### src/rtl/mips_cpu_pc.sv
// mips_cpu_pc
//   Program counter and branch-delay-slot sequencer for a MIPS I core.
//   - It holds the PC of the instruction being decoded.
//   - A taken branch or jump commits after exactly one delay-slot instruction.
//   - A redirect to HALT_ADDR stops the core after its delay slot has executed.
//   - A misaligned JR/JALR target stops the core at once and sets a sticky error flag.
// Ports
//   clk       rising-edge clock
//   reset     synchronous active-high reset (overrides stall)
//   stall     hold all state this cycle
//   CtrlPC    0 seq, 1 taken branch, 2 J/JAL, 3 JR/JALR
//   Instr     instruction at pc (branch offset [15:0], jump index [25:0])
//   rs_data   rs register value, JR/JALR target
//   pc        current instruction / fetch address
//   pc_plus8  link value (pc + 8)
//   in_delay  instruction at pc sits in a delay slot
//   active    core running
//   addr_err  sticky misaligned jump-register target
module mips_cpu_pc #(
  parameter logic [31:0] RESET_VECTOR = 32'hBFC00000,
  parameter logic [31:0] HALT_ADDR    = 32'h00000000
) (
  input  logic        clk,
  input  logic        reset,
  input  logic        stall,
  input  logic [1:0]  CtrlPC,
  input  logic [31:0] Instr,
  input  logic [31:0] rs_data,
  output logic [31:0] pc,
  output logic [31:0] pc_plus8,
  output logic        in_delay,
  output logic        active,
  output logic        addr_err
);

  typedef enum logic {SEQ = 1'b0, DELAY = 1'b1} state_t;

  state_t      r_state, w_state_nxt;
  logic [31:0] r_pc, w_pc_nxt;
  logic [31:0] r_target, w_target_nxt;
  logic        r_active, w_active_nxt;
  logic        r_addr_err, w_addr_err_nxt;

  logic        w_adv;
  logic [31:0] w_pc4;
  logic [31:0] w_target;
  logic        w_misaligned;
  logic [5:0]  w_unused_instr;

  assign w_unused_instr = Instr[31:26];

  assign w_adv        = r_active & ~stall;
  assign w_pc4        = r_pc + 32'd4;
  assign w_misaligned = (CtrlPC == 2'd3) && (rs_data[1:0] != 2'b00);

  // Redirect target of the instruction at pc; only consumed in SEQ.
  always_comb begin
    w_target = w_pc4;
    case (CtrlPC)
      2'd1:    w_target = w_pc4 + {{14{Instr[15]}}, Instr[15:0], 2'b00};
      2'd2:    w_target = {w_pc4[31:28], Instr[25:0], 2'b00};
      2'd3:    w_target = rs_data;
      default: w_target = w_pc4;
    endcase
  end

  always_comb begin
    w_state_nxt    = r_state;
    w_pc_nxt       = r_pc;
    w_target_nxt   = r_target;
    w_active_nxt   = r_active;
    w_addr_err_nxt = r_addr_err;
    if (w_adv) begin
      case (r_state)
        SEQ: begin
          if (w_misaligned) begin
            // Fault before any delay slot: freeze pc where it is.
            w_addr_err_nxt = 1'b1;
            w_active_nxt   = 1'b0;
          end else begin
            w_pc_nxt = w_pc4;
            if (CtrlPC != 2'd0) begin
              w_target_nxt = w_target;
              w_state_nxt  = DELAY;
            end
          end
        end
        DELAY: begin
          // Delay-slot CtrlPC is ignored; the first redirect wins.
          w_pc_nxt    = r_target;
          w_state_nxt = SEQ;
          if (r_target == HALT_ADDR) w_active_nxt = 1'b0;
        end
        default: w_state_nxt = SEQ;
      endcase
    end
  end

  always_ff @(posedge clk) begin
    if (reset) begin
      r_state    <= SEQ;
      r_pc       <= RESET_VECTOR;
      r_target   <= '0;
      r_active   <= 1'b1;
      r_addr_err <= 1'b0;
    end else begin
      r_state    <= w_state_nxt;
      r_pc       <= w_pc_nxt;
      r_target   <= w_target_nxt;
      r_active   <= w_active_nxt;
      r_addr_err <= w_addr_err_nxt;
    end
  end

  assign pc       = r_pc;
  assign pc_plus8 = r_pc + 32'd8;
  assign in_delay = (r_state == DELAY);
  assign active   = r_active;
  assign addr_err = r_addr_err;

endmodule
### config.mk
export PLATFORM = ihp-sg13g2
export DESIGN_NAME = mips_cpu_pc
export DESIGN_NICKNAME = d
export VERILOG_FILES = /design/src/rtl/mips_cpu_pc.sv
export SDC_FILE = /design/constraint.sdc
export NUM_CORES = 1
export LEC_CHECK = 0
export BUFFER_PORTS_ARGS = -buffer_cell sg13g2_buf_4
export CAP_MARGIN = 20
export CORE_MARGIN = 22
export CORE_UTILIZATION = 55
export CTS_CLUSTER_SIZE = 7
export DETAILED_ROUTE_END_ITERATION = 16
export PLACE_DENSITY_LB_ADDON = 0.08
export SLEW_MARGIN = 10
export SYNTH_ARGS = -nofsm -noshare
export SYNTH_HDL_FRONTEND = slang
export SYNTH_SLANG_ARGS = --single-unit
### constraint.sdc
create_clock -name clk -period 6.64 [get_ports clk]
set_input_delay 0 -clock clk [delete_from_list [all_inputs] [get_ports clk]]
set_output_delay 0 -clock clk [all_outputs]
set_load 0.05 [all_outputs]
### ihp-sg13g2_excerpts/config.mk
# From ihp-sg13g2/config.mk (excerpt)
# A value set with ?= is a default, which the design's own settings replace.
export DONT_USE_CELLS += \
sg13g2_lgcp_1 \
sg13g2_sighold \
sg13g2_slgcp_1 \
sg13g2_dfrbp_2
export IO_PLACER_V ?= Metal2
export IO_PLACER_H ?= Metal3
export MIN_ROUTING_LAYER    ?= Metal2
export MAX_ROUTING_LAYER    ?= Metal5
### ihp-sg13g2_excerpts/tech.lef
# From ihp-sg13g2/lef/sg13g2_tech.lef (excerpt)
LAYER Metal2
  TYPE ROUTING ;
  DIRECTION VERTICAL ;
  PITCH 0.48 ;
  WIDTH 0.20 ;
END Metal2
LAYER Metal3
  TYPE ROUTING ;
  DIRECTION HORIZONTAL ;
  PITCH 0.42 ;
  WIDTH 0.20 ;
END Metal3
LAYER Metal4
  TYPE ROUTING ;
  DIRECTION VERTICAL ;
  PITCH 0.48 ;
  WIDTH 0.20 ;
END Metal4
LAYER Metal5
  TYPE ROUTING ;
  DIRECTION HORIZONTAL ;
  PITCH 0.42 ;
  WIDTH 0.20 ;
END Metal5
# From ihp-sg13g2/lef/sg13g2_stdcell.lef (excerpt)
SITE CoreSite
  CLASS CORE ;
  SIZE 0.48 BY 3.78 ;
END CoreSite
### ihp-sg13g2_excerpts/setRC.tcl
# From ihp-sg13g2/setRC.tcl (excerpt)
# kohm/um and pF/um, for estimates until the routed wires are extracted.
set_layer_rc -layer Metal2 -resistance 2.53519E-03 -capacitance 1.69121E-04
set_layer_rc -layer Metal3 -resistance 1.54329E-03 -capacitance 1.82832E-04
set_layer_rc -layer Metal4 -resistance 6.31424E-04 -capacitance 1.66454E-04
set_layer_rc -layer Metal5 -resistance 6.84051E-04 -capacitance 8.57431E-05
set_wire_rc -signal -resistance 2.07259E-03 -capacitance 1.73072E-04
set_wire_rc -clock -resistance 2.48603E-03 -capacitance 1.44812E-04
### ihp-sg13g2_excerpts/cells.lib
/* Excerpt of the cell library that the flow read, with its values unchanged. It holds, for a
   selection of cell families, the type with the most instances after synthesis (run 1). Some cells
   of the worst setup path after layout (run 1) are included. Some of that path's arcs have their
   delay table, in full. Where several tables fit an arc's edges, the slowest sets its delay; tables
   that set no delay on this path are left out. Everything else is left out. */
/* ihp-sg13g2/lib/sg13g2_stdcell_typ_1p20V_25C.lib */
library (sg13g2_stdcell_typ_1p20V_25C) {
  delay_model : table_lookup;
  capacitive_load_unit (1,pf);
  leakage_power_unit : "1pW";
  time_unit : "1ns";
  voltage_unit : "1V";
  nom_temperature : 25;
  nom_voltage : 1.2;
  operating_conditions (sg13g2_stdcell_typ_1p20V_25C) {
    process : 1;
    temperature : 25;
    voltage : 1.2;
  }
  lu_table_template (TIMING_DELAY_7x7ds1) {
    variable_1 : input_net_transition;
    variable_2 : total_output_net_capacitance;
  }
  cell (sg13g2_a221oi_1) {
    area : 14.5152;
    pin (Y) {
      direction : "output";
      function : "!((A1*A2)+(B1*B2)+C1)";
      max_capacitance : 0.3;
      timing () {
        related_pin : "B2";
        timing_sense : negative_unate;
        timing_type : combinational;
        when : "(A1 * !A2 * B1 * !C1)";
        cell_rise (TIMING_DELAY_7x7ds1) {
          index_1 ("0.0186, 0.0966, 0.174, 0.3294, 0.6408, 1.263, 2.5074");
          index_2 ("0.001, 0.0234, 0.039, 0.0648, 0.108, 0.18, 0.3");
          values ( \
            "0.107336, 0.3069, 0.444153, 0.670791, 1.05023, 1.68157, 2.73412", \
            "0.136267, 0.33759, 0.475176, 0.70241, 1.08132, 1.71433, 2.76564", \
            "0.157489, 0.364341, 0.502094, 0.729024, 1.10886, 1.74051, 2.79396", \
            "0.190059, 0.415989, 0.55627, 0.784059, 1.16386, 1.79589, 2.8489", \
            "0.23475, 0.5061, 0.657984, 0.894278, 1.27707, 1.90975, 2.9628", \
            "0.292029, 0.639331, 0.81966, 1.08393, 1.48967, 2.13348, 3.18669", \
            "0.375875, 0.83052, 1.06028, 1.38107, 1.84952, 2.54799, 3.6347" \
          );
        }
      }
    }
    pin (A1) {
      direction : "input";
      capacitance : 0.00296655;
      rise_capacitance : 0.00294125;
      fall_capacitance : 0.00299185;
    }
    pin (A2) {
      direction : "input";
      capacitance : 0.00300247;
      rise_capacitance : 0.00305076;
      fall_capacitance : 0.00295419;
    }
    pin (B1) {
      direction : "input";
      capacitance : 0.00292453;
      rise_capacitance : 0.00291621;
      fall_capacitance : 0.00293285;
    }
    pin (B2) {
      direction : "input";
      capacitance : 0.00302059;
      rise_capacitance : 0.00308525;
      fall_capacitance : 0.00295594;
    }
    pin (C1) {
      direction : "input";
      capacitance : 0.0028559;
      rise_capacitance : 0.00293337;
      fall_capacitance : 0.00277843;
    }
  }
  cell (sg13g2_buf_1) {
    area : 7.2576;
    cell_leakage_power : 110.317;
    pin (X) {
      direction : "output";
      function : "A";
      max_capacitance : 0.3;
      timing () {
        related_pin : "A";
        timing_sense : positive_unate;
        timing_type : combinational;
        cell_rise (TIMING_DELAY_7x7ds1) {
          index_1 ("0.0186, 0.0966, 0.174, 0.3294, 0.6408, 1.263, 2.5074");
          index_2 ("0.001, 0.0234, 0.039, 0.0648, 0.108, 0.18, 0.3");
          values ( \
            "0.0497009, 0.115315, 0.158891, 0.230819, 0.350969, 0.551218, 0.884669", \
            "0.0829743, 0.149228, 0.192875, 0.26469, 0.385024, 0.585176, 0.91895", \
            "0.103788, 0.170779, 0.214343, 0.286279, 0.406452, 0.606907, 0.940268", \
            "0.132908, 0.202704, 0.246186, 0.317797, 0.437829, 0.63809, 0.971759", \
            "0.172056, 0.249008, 0.292117, 0.363637, 0.483223, 0.683356, 1.01661", \
            "0.224761, 0.315172, 0.358203, 0.429152, 0.5489, 0.747993, 1.08054", \
            "0.295565, 0.406667, 0.45348, 0.525325, 0.64542, 0.845755, 1.1786" \
          );
        }
      }
    }
    pin (A) {
      direction : "input";
      capacitance : 0.00226339;
      rise_capacitance : 0.00229273;
      fall_capacitance : 0.00223405;
    }
  }
  cell (sg13g2_nand2_1) {
    area : 7.2576;
    cell_leakage_power : 81.2456;
    pin (Y) {
      direction : "output";
      function : "!(A*B)";
      max_capacitance : 0.3;
    }
    pin (A) {
      direction : "input";
      capacitance : 0.00288593;
      rise_capacitance : 0.00292764;
      fall_capacitance : 0.00284422;
    }
    pin (B) {
      direction : "input";
      capacitance : 0.00297812;
      rise_capacitance : 0.00309603;
      fall_capacitance : 0.0028602;
    }
  }
  cell (sg13g2_nor2_1) {
    area : 7.2576;
    cell_leakage_power : 82.9235;
    pin (Y) {
      direction : "output";
      function : "!(A+B)";
      max_capacitance : 0.3;
    }
    pin (A) {
      direction : "input";
      capacitance : 0.00304068;
      rise_capacitance : 0.00301218;
      fall_capacitance : 0.00306918;
    }
    pin (B) {
      direction : "input";
      capacitance : 0.00291906;
      rise_capacitance : 0.00299277;
      fall_capacitance : 0.00284534;
    }
  }
  cell (sg13g2_o21ai_1) {
    area : 9.072;
    cell_leakage_power : 126.64;
    pin (Y) {
      direction : "output";
      function : "!((A1+A2)*B1)";
      max_capacitance : 0.3;
    }
    pin (A1) {
      direction : "input";
      capacitance : 0.00337155;
      rise_capacitance : 0.00346418;
      fall_capacitance : 0.00327892;
    }
    pin (A2) {
      direction : "input";
      capacitance : 0.0033406;
      rise_capacitance : 0.00352754;
      fall_capacitance : 0.00315366;
    }
    pin (B1) {
      direction : "input";
      capacitance : 0.00320963;
      rise_capacitance : 0.00329962;
      fall_capacitance : 0.00311964;
    }
  }
}
Yosys cells after proc, flatten, opt, wreduce, memory -nomap -nowiden
Index checks and enable logic that the tools add are counted.
{"block": "totals", "inputBits": 69, "word_cells": 35, "latch_bits": 0, "mem_count": 0, "ram_bits": 0, "rom_bits": 0, "ff_bits": 67, "out_inout_bits": 67}
{"block": "op_classes", "div_mod_pow": 0, "n_shift": 0, "mul": 0, "n_addsub": 3, "n_bitwise": 4, "eq_ne": 6, "n_lt_le_gt_ge": 0, "n_mux": 9, "reduce_logical": 8}
{"operator": "$pmux 32 s3", "count": 1}
{"operator": "$pmux 32 s2", "count": 1}
{"operator": "$add 32x3->32 const B", "count": 1}
{"operator": "$add 32x32->32", "count": 1}
{"operator": "$add 32x4->32 const B", "count": 1}
{"operator": "$logic_not 32->1", "count": 1}
{"operator": "$mux 32", "count": 1}
{"operator": "$reduce_and 3->1", "count": 2}
{"operator": "$eq 2x2->1 const B", "count": 2}
{"operator": "$mux 1", "count": 4}
{"operator": "$ne 2x2->1 const B", "count": 2}
{"operator": "$pmux 1 s2", "count": 2}
{"operator": "$reduce_and 4->1", "count": 1}
{"operator": "$reduce_bool 2->1", "count": 2}
{"operator": "$not 1->1", "count": 3}
{"operator": "$eq 2x1->1 const B", "count": 1}
{"operator": "$ne 2x1->1 const B", "count": 1}
{"operator": "$reduce_and 2->1", "count": 1}
{"operator": "$and 1x1->1", "count": 1}
{"operator": "$logic_and 1x1->1", "count": 1}

Depth between registers and ports, before layout
Gate-level depths: netlist (run 1).
{"block": "logic_depth", "word_depth": 4, "ltp_mapped": 17, "ltp_nobuf": 12}

Worst setup path after synthesis (run 1)
Ideal clock, no wire load.
{"block": "synth_path", "kind": "reg-to-reg", "start": "reg r_pc[5], in the netlist pc[5]", "end": "reg r_target[29]", "setup_time_ns": 0.124, "period_less_slack_ns": 2.465, "required_ns": 6.516, "stages_incl_launch_ff": 16, "t_arrival_ns": 2.342, "slack_ns": 4.175, "path_cell_list": "dfrbpq_1 -> buf_8 -> nand4_1 -> buf_4 -> nor3_2 -> buf_8 -> and2_1 -> buf_4 -> nand4_1 -> xnor2_1 -> nand3_1 -> nor3_2 -> mux2_1 -> nor3_1 -> or3_1 -> o21ai_1"}
{"block": "synth_via", "elab_chain_len": 3}
{"element": "start: declaration", "line_no": "39", "text": "logic [31:0] r_pc, w_pc_nxt;"}
{"element": "start signal: assignment", "line_no": "108", "text": "r_pc <= w_pc_nxt;"}
{"element": "$add 32x3->32 (*)", "line_no": "53", "text": "assign w_pc4 = r_pc + 32'd4;"}
{"element": "$add 32x32->32", "line_no": "60", "text": "2'd1: w_target = w_pc4 + {{14{Instr[15]}}, Instr[15:0], 2'b00};"}
{"element": "$pmux 32 s3 (*)", "line_no": "59", "text": "case (CtrlPC)"}
{"element": "end signal: assignment", "line_no": "109", "text": "r_target <= w_target_nxt;"}
{"element": "end: declaration", "line_no": "40", "text": "logic [31:0] r_target, w_target_nxt;"}
Mark *: on every way between the ends. The rest lies on a longest branch, timed or not.
A chain may end at the register's enable or synchronous reset.

Worst setup path in the final report (run 1)
{"block": "layout_path", "start": "reg r_pc[6], in the netlist pc[6]", "end": "reg r_target[30]"}
The elaborated chain is that of the path after synthesis.

The excerpt's cells in the synthesized netlist (run 1)
{"cell_type": "buf_1", "count": 101, "area_um2": 733.0}
{"cell_type": "nand2_1", "count": 99, "area_um2": 718.5}
{"cell_type": "nor2_1", "count": 86, "area_um2": 624.2}
{"cell_type": "o21ai_1", "count": 82, "area_um2": 743.9}
{"cell_type": "a221oi_1", "count": 33, "area_um2": 479.0}
{"cell_type": "other types (29)", "count": 623, "area_um2": 9638.8}
{"cell_type": "all cells", "count": 1024, "area_um2": 12937.4}

Slew, load and delay along the final worst setup path (run 1)
With extracted wires. A load is pins plus wire; the timer also models wire resistance, so a delay can differ from the table's value at that load.
{"block": "layout_path_start", "kind": "reg-to-reg", "launch_clk_at_ns": 0.2917}
{"cell_type": "dfrbpq_1", "pins": "CLK to Q", "edge_in_out": "rise to rise", "wire_delay_in_ns": 0.0000, "input_transition_ns": 0.0276, "fanout": 8, "load_pF": 0.0343, "cell_delay_ns": 0.2559, "t_out_ns": 0.5475}
{"cell_type": "nand4_1", "pins": "D to Y", "edge_in_out": "rise to fall", "wire_delay_in_ns": 0.0007, "input_transition_ns": 0.1445, "fanout": 4, "load_pF": 0.0303, "cell_delay_ns": 0.3586, "t_out_ns": 0.9068}
{"cell_type": "nor3_2", "pins": "A to Y", "edge_in_out": "fall to rise", "wire_delay_in_ns": 0.0008, "input_transition_ns": 0.3531, "fanout": 7, "load_pF": 0.0459, "cell_delay_ns": 0.3627, "t_out_ns": 1.2703}
{"cell_type": "buf_1", "pins": "A to X", "edge_in_out": "rise to rise", "wire_delay_in_ns": 0.0003, "input_transition_ns": 0.3339, "fanout": 6, "load_pF": 0.0377, "cell_delay_ns": 0.2426, "t_out_ns": 1.5132}
{"cell_type": "nand4_1", "pins": "D to Y", "edge_in_out": "rise to fall", "wire_delay_in_ns": 0.0014, "input_transition_ns": 0.1602, "fanout": 5, "load_pF": 0.0218, "cell_delay_ns": 0.2956, "t_out_ns": 1.8101}
{"cell_type": "xnor2_1", "pins": "B to Y", "edge_in_out": "fall to rise", "wire_delay_in_ns": 0.0003, "input_transition_ns": 0.2728, "fanout": 6, "load_pF": 0.0352, "cell_delay_ns": 0.3616, "t_out_ns": 2.1720}
{"cell_type": "nand4_1", "pins": "C to Y", "edge_in_out": "rise to fall", "wire_delay_in_ns": 0.0001, "input_transition_ns": 0.3329, "fanout": 1, "load_pF": 0.0042, "cell_delay_ns": 0.1794, "t_out_ns": 2.3515}
{"cell_type": "a21oi_1", "pins": "A2 to Y", "edge_in_out": "fall to rise", "wire_delay_in_ns": 0.0000, "input_transition_ns": 0.1107, "fanout": 1, "load_pF": 0.0042, "cell_delay_ns": 0.1058, "t_out_ns": 2.4574}
{"cell_type": "o21ai_1", "pins": "B1 to Y", "edge_in_out": "rise to fall", "wire_delay_in_ns": 0.0000, "input_transition_ns": 0.0722, "fanout": 4, "load_pF": 0.0355, "cell_delay_ns": 0.2021, "t_out_ns": 2.6594}
{"cell_type": "and2_1", "pins": "A to X", "edge_in_out": "fall to fall", "wire_delay_in_ns": 0.0012, "input_transition_ns": 0.2506, "fanout": 3, "load_pF": 0.0150, "cell_delay_ns": 0.1631, "t_out_ns": 2.8237}
{"cell_type": "nand3_1", "pins": "C to Y", "edge_in_out": "fall to rise", "wire_delay_in_ns": 0.0001, "input_transition_ns": 0.0601, "fanout": 1, "load_pF": 0.0058, "cell_delay_ns": 0.0628, "t_out_ns": 2.8867}
{"cell_type": "nand2_1", "pins": "B to Y", "edge_in_out": "rise to fall", "wire_delay_in_ns": 0.0001, "input_transition_ns": 0.0638, "fanout": 1, "load_pF": 0.0107, "cell_delay_ns": 0.0925, "t_out_ns": 2.9792}
{"cell_type": "mux2_1", "pins": "S to X", "edge_in_out": "fall to fall", "wire_delay_in_ns": 0.0002, "input_transition_ns": 0.0769, "fanout": 1, "load_pF": 0.0038, "cell_delay_ns": 0.1392, "t_out_ns": 3.1186}
{"cell_type": "a221oi_1", "pins": "B2 to Y", "edge_in_out": "fall to rise", "wire_delay_in_ns": 0.0000, "input_transition_ns": 0.0432, "fanout": 1, "load_pF": 0.0061, "cell_delay_ns": 0.1617, "t_out_ns": 3.2804}
{"block": "layout_capture", "t_arrival_ns": 3.2805, "required_ns": 6.7812, "slack_ns": 3.5007}

==> results of run 1 <==
-- critical path: stages, from the launching register on --
cell	delay, ns
sg13g2_dfrbpq_1	0.26
sg13g2_nand4_1	0.36
sg13g2_nor3_2	0.36
sg13g2_buf_1	0.24
sg13g2_nand4_1	0.30
sg13g2_xnor2_1	0.36
sg13g2_nand4_1	0.18
sg13g2_a21oi_1	0.11
sg13g2_o21ai_1	0.20
sg13g2_and2_1	0.16
sg13g2_nand3_1	0.06
sg13g2_nand2_1	0.09
sg13g2_mux2_1	0.14
sg13g2_a221oi_1	0.16
-- cell families (layout without fill, tap and decap cells) --
| logic type | Yosys count | in the layout | synth area share [%] |
|---|---|---|---|
| xor gates and xnor gates | 93 | 93 | 10.4 |
| AOI/OAI and AO/OA | 234 | 234 | 18.7 |
| other | 1 | 67 | 0.0561 |
| buffers and inverters | 144 | 281 | 8.79 |
| and+or+nand+nor | 447 | 447 | 31.4 |
| DFF | 67 | 67 | 25.4 |
| muxes | 38 | 38 | 5.33 |
-- flip-flops by register name, indices dropped and copies added (netlist names) --
register	count
pc	32
r_target	32
addr_err	1
in_delay	1
active	1
-- through the flow --
stage	setup slack, ns	instance area, um^2	total power [uW]	utilization [%]
after floorplan	4.17	13400	776	-
after global placement	3.61	15000	863	64.6
after global routing	3.20	15900	1440	68.5
final	3.50	15900	1390	68.5
after detailed placement	3.53	15000	866	64.6
after CTS	3.50	15900	1390	68.5
-- metal layers --
layer / vias to the layer above / track usage (%)
Metal1: 3964 / -
Metal2: 3537 / 28.6
Metal3: 252 / 18.8
Metal4: 0 / 0.402
Metal5: - / 0
-- power breakdown --
part / switching, uW / internal [uW]
combinational: 163 / 111
sequential: 19.3 / 575
clock: 158 / 366
-- worst max-delay path by stage --
stage / from / end / cells after the start
4_1_cts: pc[6] / r_target[30] / 13
6_report: pc[6] / r_target[30] / 13
5_1_grt: pc[6] / r_target[30] / 13
2_1_floorplan: pc[5] / r_target[29] / 15
3_5_place_dp: pc[6] / r_target[30] / 13
3_3_place_gp: pc[6] / r_target[26] / 13
-- cell usage in the layout (no fill, tap or decap), drive strengths merged, types with 33 or more instances in the layout --
cell type,count
a21oi,73
a221oi,33
buf,244
dfrbpq,67
mux2,38
nand2,100
nand3,47
nor2,88
nor3,42
o21ai,82
tiehi,67
xnor2,72
-- cell type report --
cell class	instances	area [um^2]	share of cell area [%]
multi-input combinational	812	8510	53.6
sequential	67	3280	20.7
timing repair buffer	232	2670	16.8
clock buffer	17	749	4.72
tie	67	486	3.06
inverter	19	103	0.652
clock inverter	13	70.8	0.446
==> summary.txt, run 1 <==
Layout
  – Layout area overhead: 22.6%
  – Share of final-layout standard cells stronger than drive strength 1: 12.7%
  – Number of diodes added for antenna fixing: 0
  – Number of nets in the layout: 1285
  – Count of non-filler cells in the finished layout: 1227
  – Filler cell count in the final layout: 1221

Clock tree
  – Clock Latency Late Sink: 0.30 ns
  – Hold_buf cts: 5
  – Clock tree root driver cell: sg13g2_buf_8
  – Clock-pin transition on the worst setup and hold timing paths: 0.03 ns
  – Resized cells post-CTS: 0
  – Number of sinks on the clock net: 67
  – Number of buffers on the longest clock path: 2
  – Number of buffers created by CTS: 17
  – # H-tree levels: 4
  – Post-CTS Setup Inserts: 0
  – TritonCTS clock tree: done

Detailed routing
  – WL Metal2: 16600 um
  – DRC violation total after the first TritonRoute iteration: 511
  – Antenna violation net count after detailed routing: 0
  – 1st-pass router iterations: 5
  – Top routing layer used: Metal4
  – Remaining routing DRC violations: 0
  – Routed length per placed instance: 27.5 um
  – Metal3 routed wirelength: 15600 um
  – Wirelength, routed: 33800 um
  – Vias per inst: 6.32
  – Metal4 WL post-DR: 1590 um
  – Total vias in the final route: 7753

Min path
  – Capture endpoint of the worst hold path: r_target[31]
  – Class of the most critical hold timing path: primary input to flop
  – Worst min-delay path startpoint: rs_data[31]
  – Hold Path Stages: 4

Power and ir drop
  – Leakage dissipation: 0.544 uW
  – Largest voltage drop on the vdd net: 4.57 mV
  – Power per standard cell area: 87.7 nW/um^2

Synthesis
  – Share of the synthesized area in the top cell type: 25.4%
  – Synth Instances: 1024
  – Count of cell types in the netlist: 34
  – Top cells by area, synth: sg13g2_dfrbpq_1, sg13g2_xnor2_1, sg13g2_o21ai_1, sg13g2_buf_1, sg13g2_nand2_1
  – Syn_area_per_cell: 12.6 um^2
  – Sequential fraction of the synthesis area: 25.4%
  – Largest area contributor in the synthesized netlist: sg13g2_dfrbpq_1
  – Synth top cells by count: sg13g2_buf_1, sg13g2_nand2_1, sg13g2_nor2_1
  – Synthesis-stage register bit count: 67
  – Summed instance area of the synthesized netlist: 12900 um^2
  – Synth Flop Type: sg13g2_dfrbpq_1
  – Warnings from Yosys: 1
  – Most numerous cell in the Yosys netlist: sg13g2_buf_1

Run status
  – Violated checks: fanout limit
  – Status: finished with violations

Setup path
  – Worst setup path category: flop to flop
  – Launch point of the worst reg-to-reg path: pc[6]
  – Required time worst endpoint: 6.78 ns
  – Nature of the critical path endpoint: flop
  – Capture instance of the worst register-to-register path: r_target[30]
  – Arrival time reported for the critical path endpoint: 3.28 ns
  – Register-to-Register Setup Slack: 3.50 ns
  – Critical path fanouts, max: 8
  – Cell depth of the worst flop-to-flop path: 13
  – Crit path launch type: flop

Die
  – Horiz. Die Dim: 197 um
  – Chip height: 197 um
  – TAP cells: 0
  – Total I/O pin count: 136
  – Initial Utilization: 55.9%
  – Core area: 23200 um^2
  – Site row count: 40
  – Die area: 39000 um^2

Timing
  – RSZ-0062 raised after global routing: no
  – Pins Over Slew Limit: 0
  – Sum of negative setup slack: 0 ns
  – Slew @ Worst Pin: 0.548 ns
  – Final hold vios: 0
  – Pins over their fanout limit: 1
  – Highest clock rate: 319 MHz
  – Final cycle utilization of the critical path: 47.3%
  – Skew final: 0.00470 ns
  – Hold slack: 0.0175 ns
  – Final critical path time including I/O delays and setup: 3.14 ns
  – Count of endpoints failing setup in the final report: 0
  – Worst slew margin relative to its limit: 78.2%

Placed design
  – Number of input and output port buffers inserted: 129
  – Number of instances in the placed design: 1192
  – Hpwl dp: 27200 um
  – Last weighted congestion value of the routability-driven placer: 0.576

Global routing
  – Largest net degree at the start of global routing: 17
  – Total gr overflow: 0
  – Tot GR Track Use: 11.7%
  – Wire length of the first global-routing pass: 53200 um
  – Number of antenna violations at the first check in global routing: 0
  – Via count of the first global-routing pass: 7883

Job
  – MaxCap Viol Count: 0
Power figures use the tool's default switching activity.
==> run 2: changes to the inputs <==
- clock period: 6.64 -> 3.25 ns (I/O delays scaled with it)
==> run 2 against run 1 <==
  * The run still ends with fanout limit unresolved
  * Combinational power rose by 110%
  * Register-to-register slack got worse by 3.2 ns
  * Clock power up 100%
  * Via count increased by 3.1%
  * Sequential power increased by 100%
  * Die area did not move
  * Cell area increased by 0.53%
  * Wire length up 1.4%
  * Worst setup slack got worse by 3.2 ns
  * First-iteration DRC count rose by 24%
  * Critical path type unchanged
  * Largest cell class unchanged
==> summary.txt, run 2 (same netlist as run 1, synthesis figures left out) <==
Timing
  – Final hold vios: 0 (unchanged)
  – Count of endpoints failing setup in the final report: 0 (unchanged)
  – Highest clock rate: 342 MHz (was 319 MHz)
  – Pins Over Slew Limit: 0 (unchanged)
  – Slew @ Worst Pin: 0.551 ns (was 0.548 ns)
  – Final critical path time including I/O delays and setup: 2.92 ns (was 3.14 ns)
  – Final cycle utilization of the critical path: 89.9% (was 47.3%)
  – Skew final: 0.00879 ns (was 0.00470 ns)
  – Worst slew margin relative to its limit: 78.0% (was 78.2%)
  – Pins over their fanout limit: 1 (unchanged)
  – Hold slack: 0.0370 ns (was 0.0175 ns)
  – Sum of negative setup slack: 0 ns (unchanged)
  – RSZ-0062 raised after global routing: no (unchanged)

Detailed routing
  – 1st-pass router iterations: 5 (unchanged)
  – Routed length per placed instance: 27.7 um (was 27.5 um)
  – DRC violation total after the first TritonRoute iteration: 632 (was 511)
  – Total vias in the final route: 7994 (was 7753)
  – Wirelength, routed: 34300 um (was 33800 um)
  – Vias per inst: 6.47 (was 6.32)
  – Remaining routing DRC violations: 0 (unchanged)
  – Antenna violation net count after detailed routing: 0 (unchanged)

Setup path
  – Arrival time reported for the critical path endpoint: 3.10 ns (was 3.28 ns)
  – Critical path fanouts, max: 8 (unchanged)
  – Capture instance of the worst register-to-register path: r_target[26] (was r_target[30])
  – Cell depth of the worst flop-to-flop path: 12 (was 13)
  – Launch point of the worst reg-to-reg path: pc[4] (was pc[6])
  – CP dominant cell by count: sg13g2_nand4_1 (unchanged)
  – Required time worst endpoint: 3.43 ns (was 6.78 ns)
  – Nature of the critical path endpoint: flop (unchanged)
  – Max stage delay on crit path: 0.38 ns (was 0.36 ns)
  – Crit path launch type: flop (unchanged)
  – Worst setup path category: flop to flop (unchanged)
  – Register-to-Register Setup Slack: 0.33 ns (was 3.50 ns)
  – Cell-by-cell trace of the critical path: nand4_1 -> nor3_2 -> nand4_1 -> xnor2_1 -> nand4_1 -> a21oi_1 -> o21ai_1 -> and2_1 -> nor2_1 -> nand2b_1 -> a221oi_1 -> a21o_1 (was nand4_1 -> nor3_2 -> buf_1 -> nand4_1 -> xnor2_1 -> nand4_1 -> a21oi_1 -> o21ai_1 -> and2_1 -> nand3_1 -> nand2_1 -> mux2_1 -> a221oi_1)
  – Critical Path Slowest Stage Cell: sg13g2_nor3_2 (was sg13g2_nand4_1)

Layout
  – Leading cell types in the layout, fill and taps excluded: sg13g2_buf_4, sg13g2_buf_1, sg13g2_nand2_1 (was sg13g2_buf_4, sg13g2_nand2_1, sg13g2_buf_1)
  – Utilization after layout: 68.9% (was 68.5%)
  – Share of final-layout standard cells stronger than drive strength 1: 12.6% (was 12.7%)
  – Area of all placed cells without fillers: 16000 um^2 (was 15900 um^2)
  – Area taken by flip-flops and latches: 3280 um^2 (unchanged)
  – Layout area overhead: 23.3% (was 22.6%)
  – Filler cell count in the final layout: 1252 (was 1221)
  – Number of nets in the layout: 1294 (was 1285)
  – Most common cell after layout, fill and taps aside: sg13g2_buf_4 (unchanged)
  – Multi-input combinational cell area: 8510 um^2 (unchanged)
  – Number of diodes added for antenna fixing: 0 (unchanged)

Placed design
  – Placed standard-cell area: 15000 um^2 (about the same)
  – Hpwl dp: 27600 um (was 27200 um)
  – Last weighted congestion value of the routability-driven placer: 0.567 (was 0.576)
  – Number of input and output port buffers inserted: 129 (unchanged)

Die
  – Die area: 39000 um^2 (unchanged)
  – Core area: 23200 um^2 (unchanged)
  – Site row count: 40 (unchanged)
  – Initial Utilization: 55.9% (unchanged)
  – TAP cells: 0 (unchanged)
  – Total I/O pin count: 136 (unchanged)
  – Horiz. Die Dim: 197 um (unchanged)
  – Chip height: 197 um (unchanged)

Global routing
  – Number of antenna violations at the first check in global routing: 0 (unchanged)
  – Total gr overflow: 0 (unchanged)
  – Via count of the first global-routing pass: 7830 (was 7883)
  – Tot GR Track Use: 11.8% (was 11.7%)
  – Wire length of the first global-routing pass: 53300 um (was 53200 um)
  – Largest net degree at the start of global routing: 17 (unchanged)

Power and ir drop
  – Total power of the final layout: 2850 uW (was 1390 uW)
  – Power per standard cell area: 179 nW/um^2 (was 87.7 nW/um^2)
  – Largest voltage drop on the vdd net: 2.77 mV (was 4.57 mV)
  – Leakage dissipation: 0.535 uW (was 0.544 uW)

Clock tree
  – Resized cells post-CTS: 0 (unchanged)
  – Clock-pin transition on the worst setup and hold timing paths: 0.03 ns (about the same)
  – Clock Latency Late Sink: 0.30 ns (about the same)
  – Clock tree root driver cell: sg13g2_buf_8 (unchanged)
  – Number of sinks on the clock net: 67 (unchanged)
  – Number of buffers on the longest clock path: 2 (unchanged)
  – Post-CTS Setup Inserts: 0 (unchanged)
  – # H-tree levels: 4 (unchanged)
  – TritonCTS clock tree: done (unchanged)
  – Hold_buf cts: 7 (was 5)
  – Number of buffers created by CTS: 17 (unchanged)

Min path
  – Capture endpoint of the worst hold path: r_target[17] (was r_target[31])
  – Worst min-delay path startpoint: rs_data[17] (was rs_data[31])
  – Hold Path Stages: 5 (was 4)
  – Class of the most critical hold timing path: primary input to flop (unchanged)

Run status
  – Violated checks: fanout limit (unchanged)
  – Status: finished with violations (unchanged)

Job
  – MaxCap Viol Count: 0 (unchanged)
run 2: worst max-delay path by stage:
| stage | slack, ns | depth (start not counted) | to | startpoint |
|---|---|---|---|---|
| CTS | 0.37 | 13 | r_target[26] | pc[2] |
| detailed placement | 0.38 | 13 | r_target[30] | pc[2] |
| global route | 0.10 | 13 | r_target[30] | pc[2] |
| global placement | 0.51 | 12 | r_target[30] | pc[4] |
| floorplan | 0.78 | 15 | r_target[29] | pc[5] |
| finish | 0.33 | 12 | r_target[26] | pc[4] |
run 2: critical path: cells and delay by family (launching register included):
| family | cells | cell delay (ns) |
|---|---|---|
| and+or+nand+nor | 7 | 1.60 |
| xor gates and xnor gates | 1 | 0.37 |
| AOI/OAI and AO/OA | 4 | 0.58 |
| DFF | 1 | 0.24 |
run 2: per-stage QoR:
stage          instances  setup WS [ns]
2_1_floorplan       1090          0.785
3_3_place_gp        1199          0.506
3_5_place_dp        1199          0.378
4_1_cts             1236          0.372
5_1_grt             1236          0.103
6_report            1236          0.328
run 2: where the power goes:
group | internal [uW] | switching, uW
Clock | 748 | 322
Sequential | 1180 | 37.8
Combinational | 228 | 337
Total | 2150 | 696
run 2: layer usage:
layer / global-route usage, % / vias to the layer above / share of wire [%] / wire length (um)
Metal5: 0 / - / 0.29 / 100
Metal4: 0.299 / 15 / 5.6 / 1920
Metal3: 18.9 / 341 / 45 / 15500
Metal1: - / 3983 / - / -
Metal2: 29.2 / 3655 / 49 / 16800
run 2: layout make-up:
cell class                      instances  share of cell area (%)
Timing Repair Buffer                  241                    17.2
Clock buffer                           17                    4.70
Tie cell                               67                    3.05
Inverter                               19                   0.648
Multi-Input combinational cell        812                    53.4
Clock inverter                         13                   0.444
Sequential cell                        67                    20.6
==> run 3: changes to the inputs <==
- clock period: 3.25 -> 3.2 ns (I/O delays scaled with it)
==> run 3 against run 2 <==
  * Critical endpoint is now r_target[30]
  * Worst setup slack improved by 0.021 ns
  * Clock power hardly changed
  * Register-to-register slack gained 0.02 ns
  * Sequential share of layout area is essentially flat
  * Cell count rose by 0.24%
  * Critical path depth up 1
  * The run still ends with fanout limit unresolved
  * Power is 1.4% higher
  * Fmax up 2.5%
  * Flip-flop and latch count unchanged
  * Die area is the same
  * Core utilization increased by 0.063 points
==> summary.txt, run 3 (same netlist as run 1, synthesis figures left out) <==
Detailed routing
  – DRC violation total after the first TritonRoute iteration: 624 (was 632)
  – Vias per inst: 6.36 (was 6.47)
  – Routed length per placed instance: 27.7 um (about the same)
  – Remaining routing DRC violations: 0 (unchanged)
  – Metal3 routed wirelength: 15300 um (was 15500 um)
  – WL Metal2: 17000 um (was 16800 um)
  – Total vias in the final route: 7881 (was 7994)
  – Antenna violation net count after detailed routing: 0 (unchanged)
  – 1st-pass router iterations: 5 (unchanged)
  – Metal4 WL post-DR: 1880 um (was 1920 um)
  – Wirelength, routed: 34300 um (about the same)

Setup path
  – Combined buffer and inverter count along the critical path: 1 (was 0)
  – Critical path fanouts, max: 8 (unchanged)
  – Setup crit start: pc[4] (unchanged)
  – Critical Path Slowest Stage Cell: sg13g2_nand4_1 (was sg13g2_nor3_2)
  – Required time worst endpoint: 3.35 ns (was 3.43 ns)
  – Max stage delay on crit path: 0.37 ns (was 0.38 ns)
  – CP dominant cell by count: sg13g2_a22oi_1 (was sg13g2_nand4_1)
  – Cell-by-cell trace of the critical path: nand4_1 -> buf_1 -> or4_1 -> a22oi_1 -> nand3b_1 -> a22oi_1 -> or2_1 -> o21ai_1 -> and2_1 -> nand3_1 -> nand2_1 -> mux2_1 -> a221oi_1 (was nand4_1 -> nor3_2 -> nand4_1 -> xnor2_1 -> nand4_1 -> a21oi_1 -> o21ai_1 -> and2_1 -> nor2_1 -> nand2b_1 -> a221oi_1 -> a21o_1)
  – Crit path launch type: flop (unchanged)
  – Top cell family by delay on the critical path: simple AND/OR/NAND/NOR gates (unchanged)
  – Nature of the critical path endpoint: flop (unchanged)
  – Arrival time reported for the critical path endpoint: 3.00 ns (was 3.10 ns)
  – Worst setup path category: flop to flop (unchanged)
  – Launch point of the worst reg-to-reg path: pc[4] (unchanged)

Placed design
  – Worst slack at placement: 0.379 ns (was 0.378 ns)
  – Number of input and output port buffers inserted: 129 (unchanged)
  – Placed standard-cell area: 15000 um^2 (about the same)
  – Hpwl dp: 27700 um (was 27600 um)
  – Last weighted congestion value of the routability-driven placer: 0.572 (was 0.567)

Timing
  – RSZ-0062 raised after global routing: no (unchanged)
  – Worst setup margin: 0.349 ns (was 0.328 ns)
  – Final critical path time including I/O delays and setup: 2.85 ns (was 2.92 ns)
  – Pins Over Slew Limit: 0 (unchanged)
  – Skew final: 0.00396 ns (was 0.00879 ns)
  – Highest clock rate: 351 MHz (was 342 MHz)
  – Pins over their fanout limit: 1 (unchanged)
  – Count of endpoints failing setup in the final report: 0 (unchanged)
  – Worst slew margin relative to its limit: 78.0% (about the same)
  – Final cycle utilization of the critical path: 89.1% (was 89.9%)
  – Slew @ Worst Pin: 0.552 ns (was 0.551 ns)
  – Sum of negative setup slack: 0 ns (unchanged)
  – Final hold vios: 0 (unchanged)

Clock tree
  – # H-tree levels: 4 (unchanged)
  – Clock Latency Late Sink: 0.29 ns (was 0.30 ns)
  – Number of buffers on the longest clock path: 2 (unchanged)
  – TritonCTS clock tree: done (unchanged)
  – Number of buffers created by CTS: 17 (unchanged)
  – Resized cells post-CTS: 0 (unchanged)
  – Clock-pin transition on the worst setup and hold timing paths: 0.03 ns (about the same)
  – Number of sinks on the clock net: 67 (unchanged)
  – Post-CTS Setup Inserts: 0 (unchanged)
  – Clock tree root driver cell: sg13g2_buf_8 (unchanged)

Layout
  – Share of final-layout standard cells stronger than drive strength 1: 12.7% (was 12.6%)
  – Area of all placed cells without fillers: 16000 um^2 (about the same)
  – Number of diodes added for antenna fixing: 0 (unchanged)
  – Number of nets in the layout: 1297 (was 1294)
  – Layout area overhead: 23.4% (was 23.3%)
  – Most common cell after layout, fill and taps aside: sg13g2_buf_4 (unchanged)
  – Leading cell types in the layout, fill and taps excluded: sg13g2_buf_4, sg13g2_buf_1, sg13g2_nand2_1 (unchanged)
  – Filler cell count in the final layout: 1201 (was 1252)

Job
  – MaxCap Viol Count: 0 (unchanged)

Die
  – Core area: 23200 um^2 (unchanged)
  – Chip height: 197 um (unchanged)
  – Total I/O pin count: 136 (unchanged)
  – Site row count: 40 (unchanged)
  – Die area: 39000 um^2 (unchanged)
  – Initial Utilization: 55.9% (unchanged)
  – Horiz. Die Dim: 197 um (unchanged)
  – TAP cells: 0 (unchanged)

Global routing
  – Tot GR Track Use: 11.8% (about the same)
  – Largest net degree at the start of global routing: 17 (unchanged)
  – Total gr overflow: 0 (unchanged)
  – Number of antenna violations at the first check in global routing: 0 (unchanged)
  – Via count of the first global-routing pass: 7887 (was 7830)
  – Wire length of the first global-routing pass: 53400 um (was 53300 um)

Min path
  – Worst min-delay path startpoint: rs_data[28] (was rs_data[17])
  – Class of the most critical hold timing path: primary input to flop (unchanged)

Run status
  – Status: finished with violations (unchanged)
  – Violated checks: fanout limit (unchanged)

Power and ir drop
  – Leakage dissipation: 0.544 uW (was 0.535 uW)
  – Largest voltage drop on the vdd net: 7.36 mV (was 2.77 mV)
  – Power per standard cell area: 181 nW/um^2 (was 179 nW/um^2)
-- run 3: cell types whose count changed in the layout (fill, tap and decap cells not counted), sizes merged --
cell,change
dlygate4sd3,-1
buf,+4
-- run 3: path summary, 6_finish.rpt --
check | endpoint | slack, ns | depth (start not counted)
hold / removal | r_target[28] | 0.03 | 5
setup reg to reg | r_target[30] | 0.35 | 13
setup / recovery | r_target[30] | 0.35 | 13
hold reg to reg | r_target[2] | 0.32 | 2
-- run 3: report_power, final --
part | switching [uW] | internal [uW]
Sequential | 39.2 | 1190
Clock | 322 | 759
Combinational | 342 | 232
-- run 3: layout make-up --
type	count	area [um^2]	share of cell area, %
Clock buffer	17	749	4.69
Clock inverter	13	70.8	0.443
Inverter	19	103	0.648
Multi-Input combinational cell	812	8510	53.3
Sequential cell	67	3280	20.6
Tie cell	67	486	3.05
Timing Repair Buffer	244	2760	17.3
-- run 3: stage by stage --
step	hold slack (ns)	utilization, %	total power, uW	cells
global placement	0.173	65.0	1790	1203
CTS	0.00975	69.0	2890	1239
global route	0.0287	69.0	2990	1239
detailed placement	0.176	65.0	1800	1203
floorplan	0.142	-	1610	1090
finish	0.0251	69.0	2890	1239
-- run 3: routing by layer --
metal | part of all wire, % | vias to the layer above | GRT usage [%]
Metal5 | 0.40 | - | 0
Metal4 | 5.5 | 18 | 0.276
Metal3 | 45 | 331 | 18.8
Metal2 | 50 | 3532 | 29.3
Metal1 | - | 4000 | -
-- run 3: worst reg2reg max path: cells and delay by family, from the launching register on --
family | cells | stage delay [ns]
and+or+nand+nor | 7 | 1.28
DFF | 1 | 0.26
buffers and inverters | 1 | 0.25
AOI/OAI and AO/OA | 4 | 0.76
muxes | 1 | 0.17
-- run 3: timing repair --
| action | 4_1_cts | 5_1_grt |
|---|---|---|
| setup endpoints to repair | 0 | 0 |
| hold buffers | 6 | 0 |
| endpoints found under the hold margin | 6 | 0 |
